The PDK used here is IHP SG13G2 with a modified .lib file: the timing, capacitance and power values were changed, while the .lef, .gds and wire RC files are unchanged. All results below are for the modified .lib, and differ from what the original PDK gives.

**src/rtl/channel_noise_adder.sv**
```systemverilog
// Rx channel noise adder: buffers uniform RNG words, turns each into an approximate
// Gaussian sample (sum of four 16-bit fields, scaled by sigma) and adds it to a symbol.
// Optional NOISE_STATS_EN adds a sticky 16-bit saturation counter port (sat_count).
module channel_noise_adder #(
  parameter int SYM_W       = 8,
  parameter int SIGMA_W     = 8,
  parameter int OUT_W       = 10,
  parameter int RFIFO_DEPTH = 4
) (
  input  logic                clk,
  input  logic                rst,
  input  logic [63:0]         rand_in,
  input  logic                rand_in_valid,
  output logic                urng_en,
  input  logic [SIGMA_W-1:0]  sigma,
  input  logic [SYM_W-1:0]    sym_in,
  input  logic                sym_in_valid,
  output logic                sym_in_ready,
  output logic [OUT_W-1:0]    sym_out,
  output logic                sym_out_valid,
  input  logic                sym_out_ready,
  output logic                rand_drop
`ifdef NOISE_STATS_EN
  ,
  output logic [15:0]         sat_count
`endif
);

  localparam int PTR_W = $clog2(RFIFO_DEPTH);
  localparam int CNT_W = PTR_W + 1;
  localparam int G_W   = 19;
  localparam int P_W   = G_W + SIGMA_W + 1;
  localparam int N_W   = P_W - 16;
  localparam int T_W   = ((SYM_W > N_W) ? SYM_W : N_W) + 1;
  localparam int OMAX  = (2 ** (OUT_W - 1)) - 1;
  localparam int OMIN  = -(2 ** (OUT_W - 1));

  // Random-word FIFO
  logic [63:0]      fifo_mem [RFIFO_DEPTH];
  logic [PTR_W-1:0] wr_ptr;
  logic [PTR_W-1:0] rd_ptr;
  logic [CNT_W-1:0] count;
  logic             fifo_full;
  logic             push;

  // Pipeline registers
  logic                    s1_valid;
  logic signed [G_W-1:0]   s1_g;
  logic signed [SYM_W-1:0] s1_sym;
  logic                    s2_valid;
  logic signed [N_W-1:0]   s2_n;
  logic signed [SYM_W-1:0] s2_sym;

  logic                    adv;
  logic                    accept;
  logic [63:0]             head;
  logic [17:0]             s_sum;
  logic signed [G_W-1:0]   g_val;
  logic signed [P_W-1:0]   p_val;
  logic signed [N_W-1:0]   n_val;
  logic signed [T_W-1:0]   t_val;
  logic signed [31:0]      t_ext;
  logic                    sat_hi;
  logic                    sat_lo;
  logic [OUT_W-1:0]        sat_val;

  // Handshakes: a transfer happens on a rising edge where valid && ready are both high;
  // a producer holding valid must not expect ready to be held, and the output side keeps
  // sym_out/sym_out_valid stable while sym_out_valid && !sym_out_ready.
  assign fifo_full    = (count == CNT_W'(RFIFO_DEPTH));
  assign push         = rand_in_valid && !fifo_full;
  assign adv          = !sym_out_valid || sym_out_ready;
  assign sym_in_ready = !rst && adv && (count != '0);
  assign accept       = sym_in_valid && sym_in_ready;
  assign head         = fifo_mem[rd_ptr];

  // S1: central-limit sum, re-centred around zero
  assign s_sum = 18'(head[15:0]) + 18'(head[31:16]) + 18'(head[47:32]) + 18'(head[63:48]);
  assign g_val = $signed({1'b0, s_sum}) - 19'sd131072;

  // S2: scale by sigma, keep the integer part with floor rounding
  assign p_val = $signed(P_W'(s1_g)) * $signed(P_W'({1'b0, sigma}));
  assign n_val = N_W'(p_val >>> 16);

  // S3: add and saturate to the output range
  assign t_val   = $signed(T_W'(s2_sym)) + $signed(T_W'(s2_n));
  assign t_ext   = 32'(t_val);
  assign sat_hi  = (t_ext > OMAX);
  assign sat_lo  = (t_ext < OMIN);
  assign sat_val = sat_hi ? OUT_W'(OMAX) : (sat_lo ? OUT_W'(OMIN) : OUT_W'(t_ext));

  always_ff @(posedge clk) begin
    if (push && !rst) fifo_mem[wr_ptr] <= rand_in;
  end

  always_ff @(posedge clk) begin
    if (rst) begin
      wr_ptr        <= '0;
      rd_ptr        <= '0;
      count         <= '0;
      urng_en       <= 1'b0;
      rand_drop     <= 1'b0;
      s1_valid      <= 1'b0;
      s1_g          <= '0;
      s1_sym        <= '0;
      s2_valid      <= 1'b0;
      s2_n          <= '0;
      s2_sym        <= '0;
      sym_out_valid <= 1'b0;
      sym_out       <= '0;
    end else begin
      if (push)   wr_ptr <= wr_ptr + PTR_W'(1);
      if (accept) rd_ptr <= rd_ptr + PTR_W'(1);
      case ({push, accept})
        2'b10:   count <= count + CNT_W'(1);
        2'b01:   count <= count - CNT_W'(1);
        default: count <= count;
      endcase
      // Two entries of slack cover the generator's response latency to urng_en
      urng_en   <= (count <= CNT_W'(RFIFO_DEPTH - 2));
      rand_drop <= rand_in_valid && fifo_full;

      if (adv) begin
        s1_valid <= accept;
        if (accept) begin
          s1_g   <= g_val;
          s1_sym <= $signed(sym_in);
        end
        s2_valid <= s1_valid;
        if (s1_valid) begin
          s2_n   <= n_val;
          s2_sym <= s1_sym;
        end
        sym_out_valid <= s2_valid;
        if (s2_valid) sym_out <= sat_val;
      end
    end
  end

`ifdef NOISE_STATS_EN
  always_ff @(posedge clk) begin
    if (rst) begin
      sat_count <= '0;
    end else if (adv && s2_valid && (sat_hi || sat_lo) && (sat_count != 16'hFFFF)) begin
      sat_count <= sat_count + 16'd1;
    end
  end
`endif

endmodule

```
**config.mk**
```make
export PLATFORM = ihp-sg13g2
export DESIGN_NAME = channel_noise_adder
export DESIGN_NICKNAME = d
export VERILOG_FILES = /design/src/rtl/channel_noise_adder.sv
export SDC_FILE = /design/constraint.sdc
export NUM_CORES = 1
export LEC_CHECK = 0
export ABC_CLOCK_PERIOD_IN_PS = 8600
export BUFFER_PORTS_ARGS = -buffer_cell sg13g2_buf_2
export CAP_MARGIN = 30
export CORE_ASPECT_RATIO = 1.4
export CORE_MARGIN = 25
export CORE_UTILIZATION = 35
export CTS_BUF_LIST = sg13g2_buf_4 sg13g2_buf_8
export CTS_CLUSTER_DIAMETER = 40
export DETAILED_ROUTE_END_ITERATION = 10
export LIB_FILES = /design/modified/sg13g2_stdcell_typ_1p20V_25C.lib
export SKIP_CTS_REPAIR_TIMING = 1
export SYNTH_ARGS = -nofsm -noshare
export SYNTH_HDL_FRONTEND = slang
export SYNTH_SLANG_ARGS = --single-unit
```
**constraint.sdc**
```tcl
create_clock -name clk -period 8.6 [get_ports clk]
set_input_delay 0.43 -clock clk [delete_from_list [all_inputs] [get_ports clk]]
set_output_delay 0.43 -clock clk [all_outputs]
set_load 0.02 [all_outputs]
```
**ihp-sg13g2_excerpts/config.mk**
```make
# Some lines of ihp-sg13g2/config.mk
# A value set with ?= is a default, which the design's own settings replace.
export DONT_USE_CELLS += \
sg13g2_lgcp_1 \
sg13g2_sighold \
sg13g2_slgcp_1 \
sg13g2_dfrbp_2
export MIN_ROUTING_LAYER    ?= Metal2
export MAX_ROUTING_LAYER    ?= Metal5
```
**ihp-sg13g2_excerpts/tech.lef**
```lef
# Some lines of ihp-sg13g2/lef/sg13g2_tech.lef
LAYER Metal2
  TYPE ROUTING ;
  DIRECTION VERTICAL ;
  PITCH 0.48 ;
  WIDTH 0.20 ;
END Metal2
LAYER Metal3
  TYPE ROUTING ;
  DIRECTION HORIZONTAL ;
  PITCH 0.42 ;
  WIDTH 0.20 ;
END Metal3
LAYER Metal4
  TYPE ROUTING ;
  DIRECTION VERTICAL ;
  PITCH 0.48 ;
  WIDTH 0.20 ;
END Metal4
LAYER Metal5
  TYPE ROUTING ;
  DIRECTION HORIZONTAL ;
  PITCH 0.42 ;
  WIDTH 0.20 ;
END Metal5
# Some lines of ihp-sg13g2/lef/sg13g2_stdcell.lef
SITE CoreSite
  CLASS CORE ;
  SIZE 0.48 BY 3.78 ;
END CoreSite
```
**ihp-sg13g2_excerpts/setRC.tcl**
```tcl
# Some lines of ihp-sg13g2/setRC.tcl
# kohm/um and pF/um, for estimates until the routed wires are extracted.
set_layer_rc -layer Metal2 -resistance 2.53519E-03 -capacitance 1.69121E-04
set_layer_rc -layer Metal3 -resistance 1.54329E-03 -capacitance 1.82832E-04
set_layer_rc -layer Metal4 -resistance 6.31424E-04 -capacitance 1.66454E-04
set_layer_rc -layer Metal5 -resistance 6.84051E-04 -capacitance 8.57431E-05
set_wire_rc -signal -resistance 2.07259E-03 -capacitance 1.73072E-04
set_wire_rc -clock -resistance 2.48603E-03 -capacitance 1.44812E-04
```
**ihp-sg13g2_excerpts/modified/cells.lib**
```liberty
/* Modified .lib (not the original IHP SG13G2 values) */
/* Excerpt of the modified library that the flow read. Cells: for some kinds of gate, the type with
   the most total area after synthesis. Some cells of the worst setup path after layout are
   included. Some of that path's arcs have their delay table, with only the index points near the
   path's slews and loads. Of an arc's conditions, only those that set its delay on the path are
   kept. The other tables are samples, cut to their first index points. Other cells, attributes and
   tables are omitted. */
/* /design/modified/sg13g2_stdcell_typ_1p20V_25C.lib (modified) */
library (sg13g2_stdcell_typ_1p20V_25C) {
  delay_model : table_lookup;
  capacitive_load_unit (1,pf);
  leakage_power_unit : "1pW";
  time_unit : "1ns";
  voltage_unit : "1V";
  input_threshold_pct_fall : 50;
  input_threshold_pct_rise : 50;
  nom_voltage : 1.2;
  output_threshold_pct_fall : 50;
  output_threshold_pct_rise : 50;
  slew_lower_threshold_pct_fall : 20;
  slew_lower_threshold_pct_rise : 20;
  slew_upper_threshold_pct_fall : 80;
  slew_upper_threshold_pct_rise : 80;
  power_lut_template (POWER_7x7ds1) {
    variable_1 : input_transition_time;
    variable_2 : total_output_net_capacitance;
  }
  lu_table_template (TIMING_DELAY_7x7ds1) {
    variable_1 : input_net_transition;
    variable_2 : total_output_net_capacitance;
  }
  power_lut_template (passive_POWER_7x1ds1) {
    variable_1 : input_transition_time;
  }
  cell (sg13g2_a21oi_1) {
    area : 9.072;
    cell_leakage_power : 147.675;
    pin (Y) {
      direction : "output";
      function : "!((A1*A2)+B1)";
    }
    pin (A1) {
      direction : "input";
      capacitance : 0.00340573;
    }
    pin (A2) {
      direction : "input";
      capacitance : 0.00344592;
    }
    pin (B1) {
      direction : "input";
      capacitance : 0.00325247;
    }
  }
  cell (sg13g2_a221oi_1) {
    area : 14.5152;
    pin (Y) {
      direction : "output";
      function : "!((A1*A2)+(B1*B2)+C1)";
      timing () {
        related_pin : "B2";
        timing_sense : negative_unate;
        timing_type : combinational;
        when : "(A1 * !A2 * B1 * !C1)";
        cell_fall (TIMING_DELAY_7x7ds1) {
          index_1 ("0.0966, 0.174, 0.3294");
          index_2 ("0.001, 0.0234, 0.039");
          values ( \
            "0.0992084, 0.225829, 0.306301", \
            "0.124527, 0.26626, 0.349751", \
            "0.160424, 0.333229, 0.42626" \
          );
        }
      }
    }
    pin (A1) {
      direction : "input";
      capacitance : 0.0033522;
    }
    pin (A2) {
      direction : "input";
      capacitance : 0.00339279;
    }
    pin (B1) {
      direction : "input";
      capacitance : 0.00330472;
    }
    pin (B2) {
      direction : "input";
      capacitance : 0.00341327;
    }
    pin (C1) {
      direction : "input";
      capacitance : 0.00322717;
    }
  }
  cell (sg13g2_and2_1) {
    area : 9.072;
    cell_leakage_power : 189.902;
    pin (X) {
      direction : "output";
      function : "(A*B)";
      timing () {
        related_pin : "A";
        timing_sense : positive_unate;
        timing_type : combinational;
        cell_rise (TIMING_DELAY_7x7ds1) {
          index_1 ("0.0186, 0.0966");
          index_2 ("0.001, 0.0234");
          values ( \
            "0.0550269, 0.112118", \
            "0.0817444, 0.139643" \
          );
        }
      }
    }
    pin (A) {
      direction : "input";
      capacitance : 0.00279682;
    }
    pin (B) {
      direction : "input";
      capacitance : 0.00278973;
    }
  }
  cell (sg13g2_buf_1) {
    area : 7.2576;
    cell_leakage_power : 146.722;
    pin (X) {
      direction : "output";
      function : "A";
      timing () {
        related_pin : "A";
        timing_sense : positive_unate;
        timing_type : combinational;
        cell_rise (TIMING_DELAY_7x7ds1) {
          index_1 ("0.174, 0.3294, 0.6408, 1.263");
          index_2 ("0.039, 0.0648, 0.108");
          values ( \
            "0.240064, 0.320632, 0.455226", \
            "0.275728, 0.355933, 0.490368", \
            "0.327171, 0.407273, 0.54121", \
            "0.401187, 0.48065, 0.614768" \
          );
        }
      }
    }
    pin (A) {
      direction : "input";
      capacitance : 0.00255763;
    }
  }
  cell (sg13g2_dfrbpq_1) {
    area : 48.9888;
    cell_leakage_power : 678.986;
    pin (Q) {
      direction : "output";
      function : "IQ";
      timing () {
        related_pin : "CLK";
        timing_sense : non_unate;
        timing_type : rising_edge;
        cell_rise (TIMING_DELAY_7x7ds1) {
          index_1 ("0.0186, 0.0966");
          index_2 ("0.0648, 0.108");
          values ( \
            "0.309803, 0.419781", \
            "0.344674, 0.454726" \
          );
        }
      }
    }
    pin (CLK) {
      direction : "input";
      capacitance : 0.00279738;
      internal_power () {
        rise_power (passive_POWER_7x1ds1) {
          index_1 ("0.0186, 0.0966, 0.174");
          values ( \
            "0.0154655, 0.0149247, 0.0149617" \
          );
        }
      }
    }
    pin (D) {
      direction : "input";
      capacitance : 0.00143382;
    }
    pin (RESET_B) {
      direction : "input";
      capacitance : 0.00513753;
    }
    ff (IQ,IQN) {
      clear : "RESET_B'";
      clocked_on : "CLK";
      next_state : "D";
    }
  }
  cell (sg13g2_inv_1) {
    area : 5.4432;
    cell_leakage_power : 114.666;
    pin (Y) {
      direction : "output";
      function : "!(A)";
      timing () {
        related_pin : "A";
        timing_sense : negative_unate;
        timing_type : combinational;
        cell_rise (TIMING_DELAY_7x7ds1) {
          index_1 ("0.0186, 0.0966");
          index_2 ("0.001, 0.0234");
          values ( \
            "0.0326979, 0.134986", \
            "0.0633351, 0.202533" \
          );
        }
      }
    }
    pin (A) {
      direction : "input";
      capacitance : 0.00260938;
    }
  }
  cell (sg13g2_mux2_1) {
    area : 18.144;
    cell_leakage_power : 229.095;
    pin (X) {
      direction : "output";
      function : "(!S*A0)+(S*A1)";
      timing () {
        related_pin : "S";
        timing_sense : negative_unate;
        timing_type : combinational;
        when : "(A0 * !A1)";
        cell_fall (TIMING_DELAY_7x7ds1) {
          index_1 ("0.0966, 0.174");
          index_2 ("0.001, 0.0234");
          values ( \
            "0.263148, 0.364135", \
            "0.295697, 0.396504" \
          );
        }
      }
      internal_power () {
        related_pin : "S";
        rise_power (POWER_7x7ds1) {
          index_1 ("0.0186, 0.0966");
          index_2 ("0.001, 0.0234");
          values ( \
            "0.00916754, 0.00955194", \
            "0.00907528, 0.0094402" \
          );
        }
      }
    }
    pin (A0) {
      direction : "input";
      capacitance : 0.00266933;
    }
    pin (A1) {
      direction : "input";
      capacitance : 0.00276923;
    }
    pin (S) {
      direction : "input";
      capacitance : 0.0048483;
    }
  }
  cell (sg13g2_nand2_1) {
    area : 7.2576;
    cell_leakage_power : 115.369;
    pin (Y) {
      direction : "output";
      function : "!(A*B)";
      timing () {
        related_pin : "A";
        timing_sense : negative_unate;
        timing_type : combinational;
        cell_rise (TIMING_DELAY_7x7ds1) {
          index_1 ("0.0186, 0.0966");
          index_2 ("0.001, 0.0234");
          values ( \
            "0.0220365, 0.0842545", \
            "0.0423944, 0.125628" \
          );
        }
      }
    }
    pin (A) {
      direction : "input";
      capacitance : 0.00265506;
    }
    pin (B) {
      direction : "input";
      capacitance : 0.00273987;
    }
  }
  cell (sg13g2_nor2_1) {
    area : 7.2576;
    cell_leakage_power : 118.581;
    pin (Y) {
      direction : "output";
      function : "!(A+B)";
    }
    pin (A) {
      direction : "input";
      capacitance : 0.00367922;
    }
    pin (B) {
      direction : "input";
      capacitance : 0.00353206;
    }
  }
  cell (sg13g2_nor3_2) {
    area : 16.3296;
    pin (Y) {
      direction : "output";
      function : "!(A+B+C)";
      timing () {
        related_pin : "A";
        timing_sense : negative_unate;
        timing_type : combinational;
        cell_fall (TIMING_DELAY_7x7ds1) {
          index_1 ("0.174, 0.3294");
          index_2 ("0.001, 0.0468");
          values ( \
            "0.0654328, 0.145129", \
            "0.0869381, 0.194338" \
          );
        }
      }
    }
    pin (A) {
      direction : "input";
      capacitance : 0.00696922;
    }
    pin (B) {
      direction : "input";
      capacitance : 0.00695968;
    }
    pin (C) {
      direction : "input";
      capacitance : 0.00674194;
    }
  }
  cell (sg13g2_o21ai_1) {
    area : 9.072;
    cell_leakage_power : 135.505;
    pin (Y) {
      direction : "output";
      function : "!((A1+A2)*B1)";
      timing () {
        related_pin : "A1";
        timing_sense : negative_unate;
        timing_type : combinational;
        cell_fall (TIMING_DELAY_7x7ds1) {
          index_1 ("0.0966, 0.174, 0.3294");
          index_2 ("0.001, 0.0234");
          values ( \
            "0.0739443, 0.178321", \
            "0.0907849, 0.208361", \
            "0.112585, 0.257094" \
          );
        }
      }
    }
    pin (A1) {
      direction : "input";
      capacitance : 0.00310183;
    }
    pin (A2) {
      direction : "input";
      capacitance : 0.00307335;
    }
    pin (B1) {
      direction : "input";
      capacitance : 0.00295286;
    }
  }
  cell (sg13g2_or2_1) {
    area : 9.072;
    cell_leakage_power : 134.427;
    pin (X) {
      direction : "output";
      function : "(A+B)";
      timing () {
        related_pin : "A";
        timing_sense : positive_unate;
        timing_type : combinational;
        cell_fall (TIMING_DELAY_7x7ds1) {
          index_1 ("0.0186, 0.0966");
          index_2 ("0.001, 0.0234");
          values ( \
            "0.0834555, 0.141638", \
            "0.109879, 0.168802" \
          );
        }
      }
    }
    pin (A) {
      direction : "input";
      capacitance : 0.00283906;
    }
    pin (B) {
      direction : "input";
      capacitance : 0.00264169;
    }
  }
  cell (sg13g2_tiehi) {
    area : 7.2576;
    cell_leakage_power : 58.0661;
    pin (L_HI) {
      direction : "output";
      function : "1";
    }
  }
  cell (sg13g2_xnor2_1) {
    area : 14.5152;
    cell_leakage_power : 196.715;
    pin (Y) {
      direction : "output";
      function : "!(A^B)";
      timing () {
        related_pin : "A";
        timing_sense : non_unate;
        timing_type : combinational;
        cell_rise (TIMING_DELAY_7x7ds1) {
          index_1 ("0.174, 0.3294");
          index_2 ("0.001, 0.0234");
          values ( \
            "0.0950853, 0.236512", \
            "0.117005, 0.283692" \
          );
        }
      }
      internal_power () {
        related_pin : "B";
        rise_power (POWER_7x7ds1) {
          index_1 ("0.0186, 0.0966, 0.174");
          index_2 ("0.001, 0.0234, 0.039");
          values ( \
            "0.00787511, 0.00784238, 0.00766372", \
            "0.0075413, 0.00769737, 0.00765944", \
            "0.00754682, 0.00771117, 0.00765673" \
          );
        }
      }
    }
    pin (A) {
      direction : "input";
      capacitance : 0.00522826;
    }
    pin (B) {
      direction : "input";
      capacitance : 0.00473213;
    }
  }
}
```
Results with the modified .lib:
== Word level (Yosys, flattened, before mapping) ==
Memory sizes are Yosys's and may differ from the RTL's. A register that Yosys moved wholly into a read port is not among the register bits.
Cells that the tools add are included.
Word-level totals
  flip-flop bits (word level): 69
  bits in writable memories: 256
  input port bits: 85
  output and inout port bits: 14
  logic and storage cells: 52
  memories: 1
Cells by class
  add/sub/neg operators: 9
  multiply operators: 1
  order comparisons: 3
  equality and inequality tests: 3
  muxes and demuxes: 7
  reductions and logical operators: 15
Memories
  fifo_mem: words 4, bits a word 64, rd ports 1, clocked after memory_dff 1, write ports 1, line 39  | logic [63:0] fifo_mem [RFIFO_DEPTH];
Operator list (number)
  19-bit by 9-bit multiplier with 28-bit output: 1
  10-bit 2-to-1 mux: 2
  18-bit by 18-bit subtractor with 19-bit output (second input constant): 1
  17-bit by 16-bit adder with 18-bit output: 1
  18-bit by 16-bit adder with 18-bit output: 1
  16-bit by 16-bit adder with 17-bit output: 1
  8-bit by 12-bit adder with 13-bit output: 1
  13-bit by 10-bit greater-than comparator with 1-bit output (second input constant): 1
  13-bit by 10-bit < comparator with 1-bit output (second input constant): 1
  1-bit logical AND: 6
  3-bit one-hot mux with 2 select lines: 1
  2-bit AND reduction: 3
  2-bit by 1-bit adder with 2-bit output (second input constant): 2
  2-bit 2-to-1 mux: 2
  3-bit by 1-bit adder with 3-bit output (second input constant): 1
  3-bit == test (second input constant): 1
  3-bit by 2-bit <= comparator with 1-bit output (second input constant): 1
  1-bit logical NOT: 3
  3-bit nonzero test: 1
  3-bit by 1-bit subtractor with 3-bit output (second input constant): 1
  2-bit by 1-bit == test with 1-bit output (second input constant): 1
  2-bit == test (second input constant): 1
  1-bit 2-to-1 mux: 2
  2-bit nonzero test: 1
  1-bit logical OR: 1

== Longest topological paths before layout ==
  depth after elaboration: 7
  gate-level depth with buffers: 25
  mapped depth without buffers: 17

== Worst setup path before layout ==
Ideal clock, no wire load.
  path kind: input to register
  start point: input sigma[3]
  end point: register s2_n[8]
  setup time: 0.118 ns
  data arrival time: 3.519 ns
  data required time: 8.482 ns
  setup slack: 4.963 ns
  cell stages on the path: 21
  path buffers: 5
  cell sequence: buf_8 > nand2_1 > xor2_1 > mux2_1 > a221oi_1 > nand2_1 > a21oi_1 > xor2_1 > buf_2 > mux2_1 > or3_1 > a221oi_1 > buf_4 > a22oi_1 > buf_2 > a21o_2 > buf_8 > a221oi_1 > a221oi_1 > xnor2_1 > o21ai_1
Between the ends
  cells in the longest elaborated chain, start to end: 1
Ends and longest elaborated chain
  start, declared: line 15  | input logic [SIGMA_W-1:0] sigma,
  19-bit by 9-bit multiplier with 28-bit output: line 82  | assign p_val = $signed(P_W'(s1_g)) * $signed(P_W'({1'b0, sigma}));
  end signal, assigned: line 131  | s2_n <= n_val;
  end, declared: line 51  | logic signed [N_W-1:0] s2_n;
Every way passes these cells.
A chain may end at the register's enable or synchronous reset.

== Cells and area after synthesis, for the excerpt's cell types ==
Instances and area
  dfrbpq_1: number 325, area 15921.4 µm²
  mux2_1: number 275, area 4989.6 µm²
  xnor2_1: number 229, area 3324.0 µm²
  nand2_1: number 309, area 2242.6 µm²
  o21ai_1: number 184, area 1669.2 µm²
  nor2_1: number 193, area 1400.7 µm²
  a21oi_1: number 148, area 1342.7 µm²
  buf_1: number 138, area 1001.5 µm²
  and2_1: number 53, area 480.8 µm²
  a221oi_1: number 32, area 464.5 µm²
  or2_1: number 40, area 362.9 µm²
  inv_1: number 53, area 288.5 µm²
  nor3_2: number 2, area 32.7 µm²
  tiehi: number 1, area 7.3 µm²
  other types (25): number 514, area 8019.3 µm²
  all cells: number 2496, area 41547.6 µm²

== Cell delays on the worst setup path of the routed design ==
Loads are pin plus wire capacitance. Wire resistance can move a delay away from a plain table lookup.
Launch
  path kind: register to register
  clock arrival at the launching flip-flop: 0.3715 ns
Arc by arc
  dfrbpq_1: pins CLK->Q, edges rise->rise, wire delay to the input 0.0000 ns, slew at the input 0.0391 ns, fanout 7, load 0.0758 pF, cell delay 0.3461 ns
  buf_1: pins A->X, edges rise->rise, wire delay to the input 0.0001 ns, slew at the input 0.2853 ns, fanout 8, load 0.0847 pF, cell delay 0.4061 ns
  buf_1: pins A->X, edges rise->rise, wire delay to the input 0.0037 ns, slew at the input 0.3900 ns, fanout 7, load 0.0828 pF, cell delay 0.4202 ns
  buf_1: pins A->X, edges rise->rise, wire delay to the input 0.0006 ns, slew at the input 0.3816 ns, fanout 7, load 0.0820 pF, cell delay 0.4168 ns
  mux4_1: pins S0->X, edges rise->fall, wire delay to the input 0.0018 ns, slew at the input 0.3779 ns, fanout 3, load 0.0135 pF, cell delay 0.5359 ns
  xnor2_1: pins B->Y, edges fall->fall, wire delay to the input 0.0002 ns, slew at the input 0.1166 ns, fanout 1, load 0.0065 pF, cell delay 0.1270 ns
  xnor2_1: pins B->Y, edges fall->rise, wire delay to the input 0.0001 ns, slew at the input 0.0715 ns, fanout 3, load 0.0222 pF, cell delay 0.1888 ns
  xnor2_1: pins A->Y, edges rise->rise, wire delay to the input 0.0006 ns, slew at the input 0.2007 ns, fanout 2, load 0.0121 pF, cell delay 0.1708 ns
  mux2_1: pins S->X, edges rise->fall, wire delay to the input 0.0000 ns, slew at the input 0.1379 ns, fanout 3, load 0.0128 pF, cell delay 0.3334 ns
  a221oi_1: pins B2->Y, edges fall->rise, wire delay to the input 0.0001 ns, slew at the input 0.0957 ns, fanout 1, load 0.0059 pF, cell delay 0.2235 ns
  nor4_1: pins A->Y, edges rise->fall, wire delay to the input 0.0001 ns, slew at the input 0.1875 ns, fanout 2, load 0.0135 pF, cell delay 0.1199 ns
  nor4_2: pins A->Y, edges fall->rise, wire delay to the input 0.0002 ns, slew at the input 0.0801 ns, fanout 2, load 0.0121 pF, cell delay 0.1740 ns
  a221oi_1: pins B2->Y, edges rise->fall, wire delay to the input 0.0002 ns, slew at the input 0.1418 ns, fanout 1, load 0.0081 pF, cell delay 0.1567 ns
  a21oi_2: pins B1->Y, edges fall->rise, wire delay to the input 0.0001 ns, slew at the input 0.1308 ns, fanout 5, load 0.0320 pF, cell delay 0.2197 ns
  o21ai_1: pins A1->Y, edges rise->fall, wire delay to the input 0.0009 ns, slew at the input 0.2038 ns, fanout 3, load 0.0130 pF, cell delay 0.1608 ns
  a221oi_1: pins B2->Y, edges fall->rise, wire delay to the input 0.0001 ns, slew at the input 0.1119 ns, fanout 2, load 0.0124 pF, cell delay 0.3022 ns
  nor3_2: pins A->Y, edges rise->fall, wire delay to the input 0.0001 ns, slew at the input 0.2791 ns, fanout 4, load 0.0190 pF, cell delay 0.1186 ns
  or2_1: pins A->X, edges fall->fall, wire delay to the input 0.0001 ns, slew at the input 0.0786 ns, fanout 1, load 0.0038 pF, cell delay 0.1111 ns
  a221oi_1: pins B2->Y, edges fall->rise, wire delay to the input 0.0000 ns, slew at the input 0.0280 ns, fanout 1, load 0.0053 pF, cell delay 0.1849 ns
  xnor2_1: pins B->Y, edges rise->rise, wire delay to the input 0.0000 ns, slew at the input 0.1681 ns, fanout 1, load 0.0047 pF, cell delay 0.1263 ns
  a21oi_1: pins A2->Y, edges rise->fall, wire delay to the input 0.0000 ns, slew at the input 0.0873 ns, fanout 1, load 0.0021 pF, cell delay 0.0921 ns
At the end point
  data arrival time: 5.3151 ns
  data required time: 8.8607 ns
  setup slack: 3.5456 ns

Results with the modified .lib:
==> summary.md <==
| Metric | Value |
|---|---|
| Status | complete, no violations |
| CP Class | flip-flop to flip-flop |
| Wire length on Metal4 | 1350 um |
| Vias/cell | 5.87 |
| Initial Util | between 30% and 40% |
| Placed insts | 2867 |
| Total power | 8310 uW |
| Final Hold Fails | 0 |
| Main combinational cell family by area after synthesis | multiplexers |
| Layout area overhead | 9.72% |
| RSZ-0062 raised after global routing | no |
| Initial antenna violation count | 1 |
| Setup_tns | 0 ns |
| XOR/XNOR Fraction of Synth Area | 10.4% |
| Wl on Metal2 | 42600 um |
| Ports | 99 |
| Top-area cell type share of the netlist area | a little under two fifths |
| Clock Skew | 0.0235 ns |
| Chip height | roughly 460 um |
| Final max-slew violation count | 0 |
| CTS tree | done |
| Max-fanout violation count | 0 |
| Critical Path RT | 8.86 ns |
| Minimum clock period | just over 5 ns |
| Worst setup SP type | flip-flop |
| # setup viols final | 0 |
| Hold crit path type | input port to flip-flop |
| Clock Path Buffers | 3 |
| FF+latch count, synth | 325 |
| Slew HR | 64.3% |
| Yosys cell types | 39 |
| Pre-CTS setup slack | 3.55 ns |
| Commonest cells post-synth | 325 x dfrbpq_1, 309 x nand2_1, 275 x mux2_1, 229 x xnor2_1, 193 x nor2_1 |
| FILL cells | 7299 |
| Sequential share of the synthesized area | 38.3% |
| Crit Path Max Fanout | 8 |
| H-tree levels | 3 |
| Most frequent cell after synthesis | dfrbpq_1 |
| Mux share of post-synthesis cell area | 18.0% |
| Leak Pwr | about 4.8 uW |
| Detailed-route DRC error count | 0 |
| TritonRoute pass-1 iters | 7 |
| Worst setup margin | 3.55 ns |
| DRT iter0 DRCs | 817 |
| Mean post-synth cell area | 16.6 um^2 |
| Pin count of the biggest net entering global routing | 9 |
| Worst-Margin Slew | between 0.8 and 0.9 ns |
| Final Util | 38.8% |
| Tap cells | 0 |
| Post-route antenna net violation count | 0 |
| CTS Buf Count | between 60 and 70 |
| Fin nets | 3018 |
| Die area | approximately 160000 um^2 |
| Layout cell share with drive strength beyond 1 | 6.97% |
| Syn Std Cell Area | approximately 42000 um^2 |
| Ranking of synthesized cells by area | dfrbpq_1 38%, mux2_1 12%, xnor2_1 8.0% |
| Grt ovf | 0 |
| Final period utilization | 58.8% |
| ANT cells | 0 |
| Pwr dens | 182 nW/um^2 |
| DR WL Metal3 | 30400 um |
| Final WL | 74400 um |
| Root Driver | buf_8 |
| HPWL after DPL | 59400 um |
| R2R Setup Slk | 3.55 ns |
| Clock sink count | 325 |
| Clock slew seen by the registers of the worst setup and hold paths | 0.04 ns |
| Die W | 341 um |
| Max-cap violations | 0 |
| Vias in the first global route | 17.3k |
| Yosys Warn Count | 1 |
| Max Freq | a little under 200 MHz |
| Placer Congestion | 0.482 |
| GRT Overall Usage | between 6 and 7% |
| Core area | about 120000 um^2 |
| Detailed-route via count | about 17k |
| Post-synthesis cell type with the largest combined area | dfrbpq_1 |
| CP Capture Type | flip-flop |
| Compound-cell area share of the yosys netlist | 11.2% |
| Post-Synthesis Cells | approximately 2.5k |
| Final Non-Filler Cells | approximately 3.0k |
| Worst VDD drop | ~0.003 V |
| CP Data Arrival Time | 5.32 ns |
| # port buffers | 98 |
| Row count | 107 |
| Post-synthesis simple-gate area fraction | 15.4% |
| Top_reg_cell synth | dfrbpq_1 |
| Latest clock arrival within the worst-skew pair | 0.38 ns |
| Routed wire per std cell | 25.1 um |
| First-pass GRT wire length | ~120000 um |
==> sequential cells by signal, indices dropped and copies added, names as in the netlist, named ones only <==
| name | flops |
|---|---|
| s1_sym | 8 |
| s2_sym | 8 |
| count | 3 |
| s1_valid | 1 |
| sym_out_valid | 1 |
| s2_valid | 1 |
| rand_drop | 1 |
| rd_ptr | 2 |
| fifo_mem | 256 |
| sym_out | 10 |
| urng_en | 1 |
| wr_ptr | 2 |
| s2_n | 11 |
| s1_g | 18 |
==> path summary, 6_finish.rpt <==
| path | startpoint | end | depth (start not counted) |
|---|---|---|---|
| setup / recovery | flip-flop | s1_g[15] | 20 |
| hold / removal | sym_in[4] | s1_sym[4] | 3 |
| setup reg to reg | flip-flop | s1_g[15] | 20 |
| hold reg to reg | s1_sym[0] | s2_sym[0] | 2 |
==> report_power, final <==
group | total [uW] | switching (uW) | internal, uW
combinational | 3020 | 1650 | 1370
clock | 1270 | 464 | 802
sequential | 4020 | 187 | 3840
total | 8310 | 2300 | 6010
==> layout by cell type, fill, tap and decap left out, drive strengths merged <==
cell type  synthesis  routed
nand2b            30      30
buf              232     351
xor2              68      68
or2               40      40
nor2b             19      19
a221oi            32      32
nor2             194     194
mux4              65      65
a21oi            156     156
dfrbpq           325     325
and4               5       5
a22oi             58      58
nand4             32      32
and3               8       8
nor3              37      37
nand2            311     311
nand3             28      28
a21o              34      34
and2              53      53
o21ai            184     184
xnor2            229     229
inv               54      85
mux2             275     275
tiehi              1     325
nor4              12      12
nand3b             2       2
or4                4       4
or3                8       8
==> logic make-up after synthesis <==
group,count (synthesis)
flip-flops,325
other,1
AND/OR/NAND/NOR,783
AO/OA/AOI/OAI,464
XOR/XNOR,297
buffers and inverters,286
multiplexers,340
==> layer usage <==
layer	track usage, %	part of all wire (%)
Metal4	0	1.8
Metal3	9.03	41
Metal5	0	0.079
Metal2	16.2	57
==> metrics by stage <==
step                      cell area [um^2]  hold slack, ns
after floorplan                      43900           0.268
after global placement               43600           0.273
after detailed placement             43600           0.280
after CTS                            45600           0.195
after global routing                 45600           0.180
final                                45600           0.233
==> worst max-delay path: stages, from the launching register on <==
cell	delay, ns
dfrbpq_1	0.35
buf_1	0.41
buf_1	0.42
buf_1	0.42
mux4_1	0.54
xnor2_1	0.13
xnor2_1	0.19
xnor2_1	0.17
mux2_1	0.33
a221oi_1	0.22
nor4_1	0.12
nor4_2	0.17
a221oi_1	0.16
a21oi_2	0.22
o21ai_1	0.16
a221oi_1	0.30
nor3_2	0.12
or2_1	0.11
a221oi_1	0.18
xnor2_1	0.13
a21oi_1	0.09
==> layout make-up <==
| cell class | instances | area [um^2] | area share [%] |
|---|---|---|---|
| tie cells | 325 | 2360 | 5.17 |
| flip-flops and latches | 325 | 15900 | 34.9 |
| repair buffers | 279 | 2200 | 4.83 |
| clock buffers | 72 | 1700 | 3.73 |
| clock inverters | 31 | 261 | 0.573 |
| inverters | 54 | 296 | 0.649 |
| multi-input cells | 1884 | 22900 | 50.1 |
No activity file was read; power rests on OpenSTA's default activity.
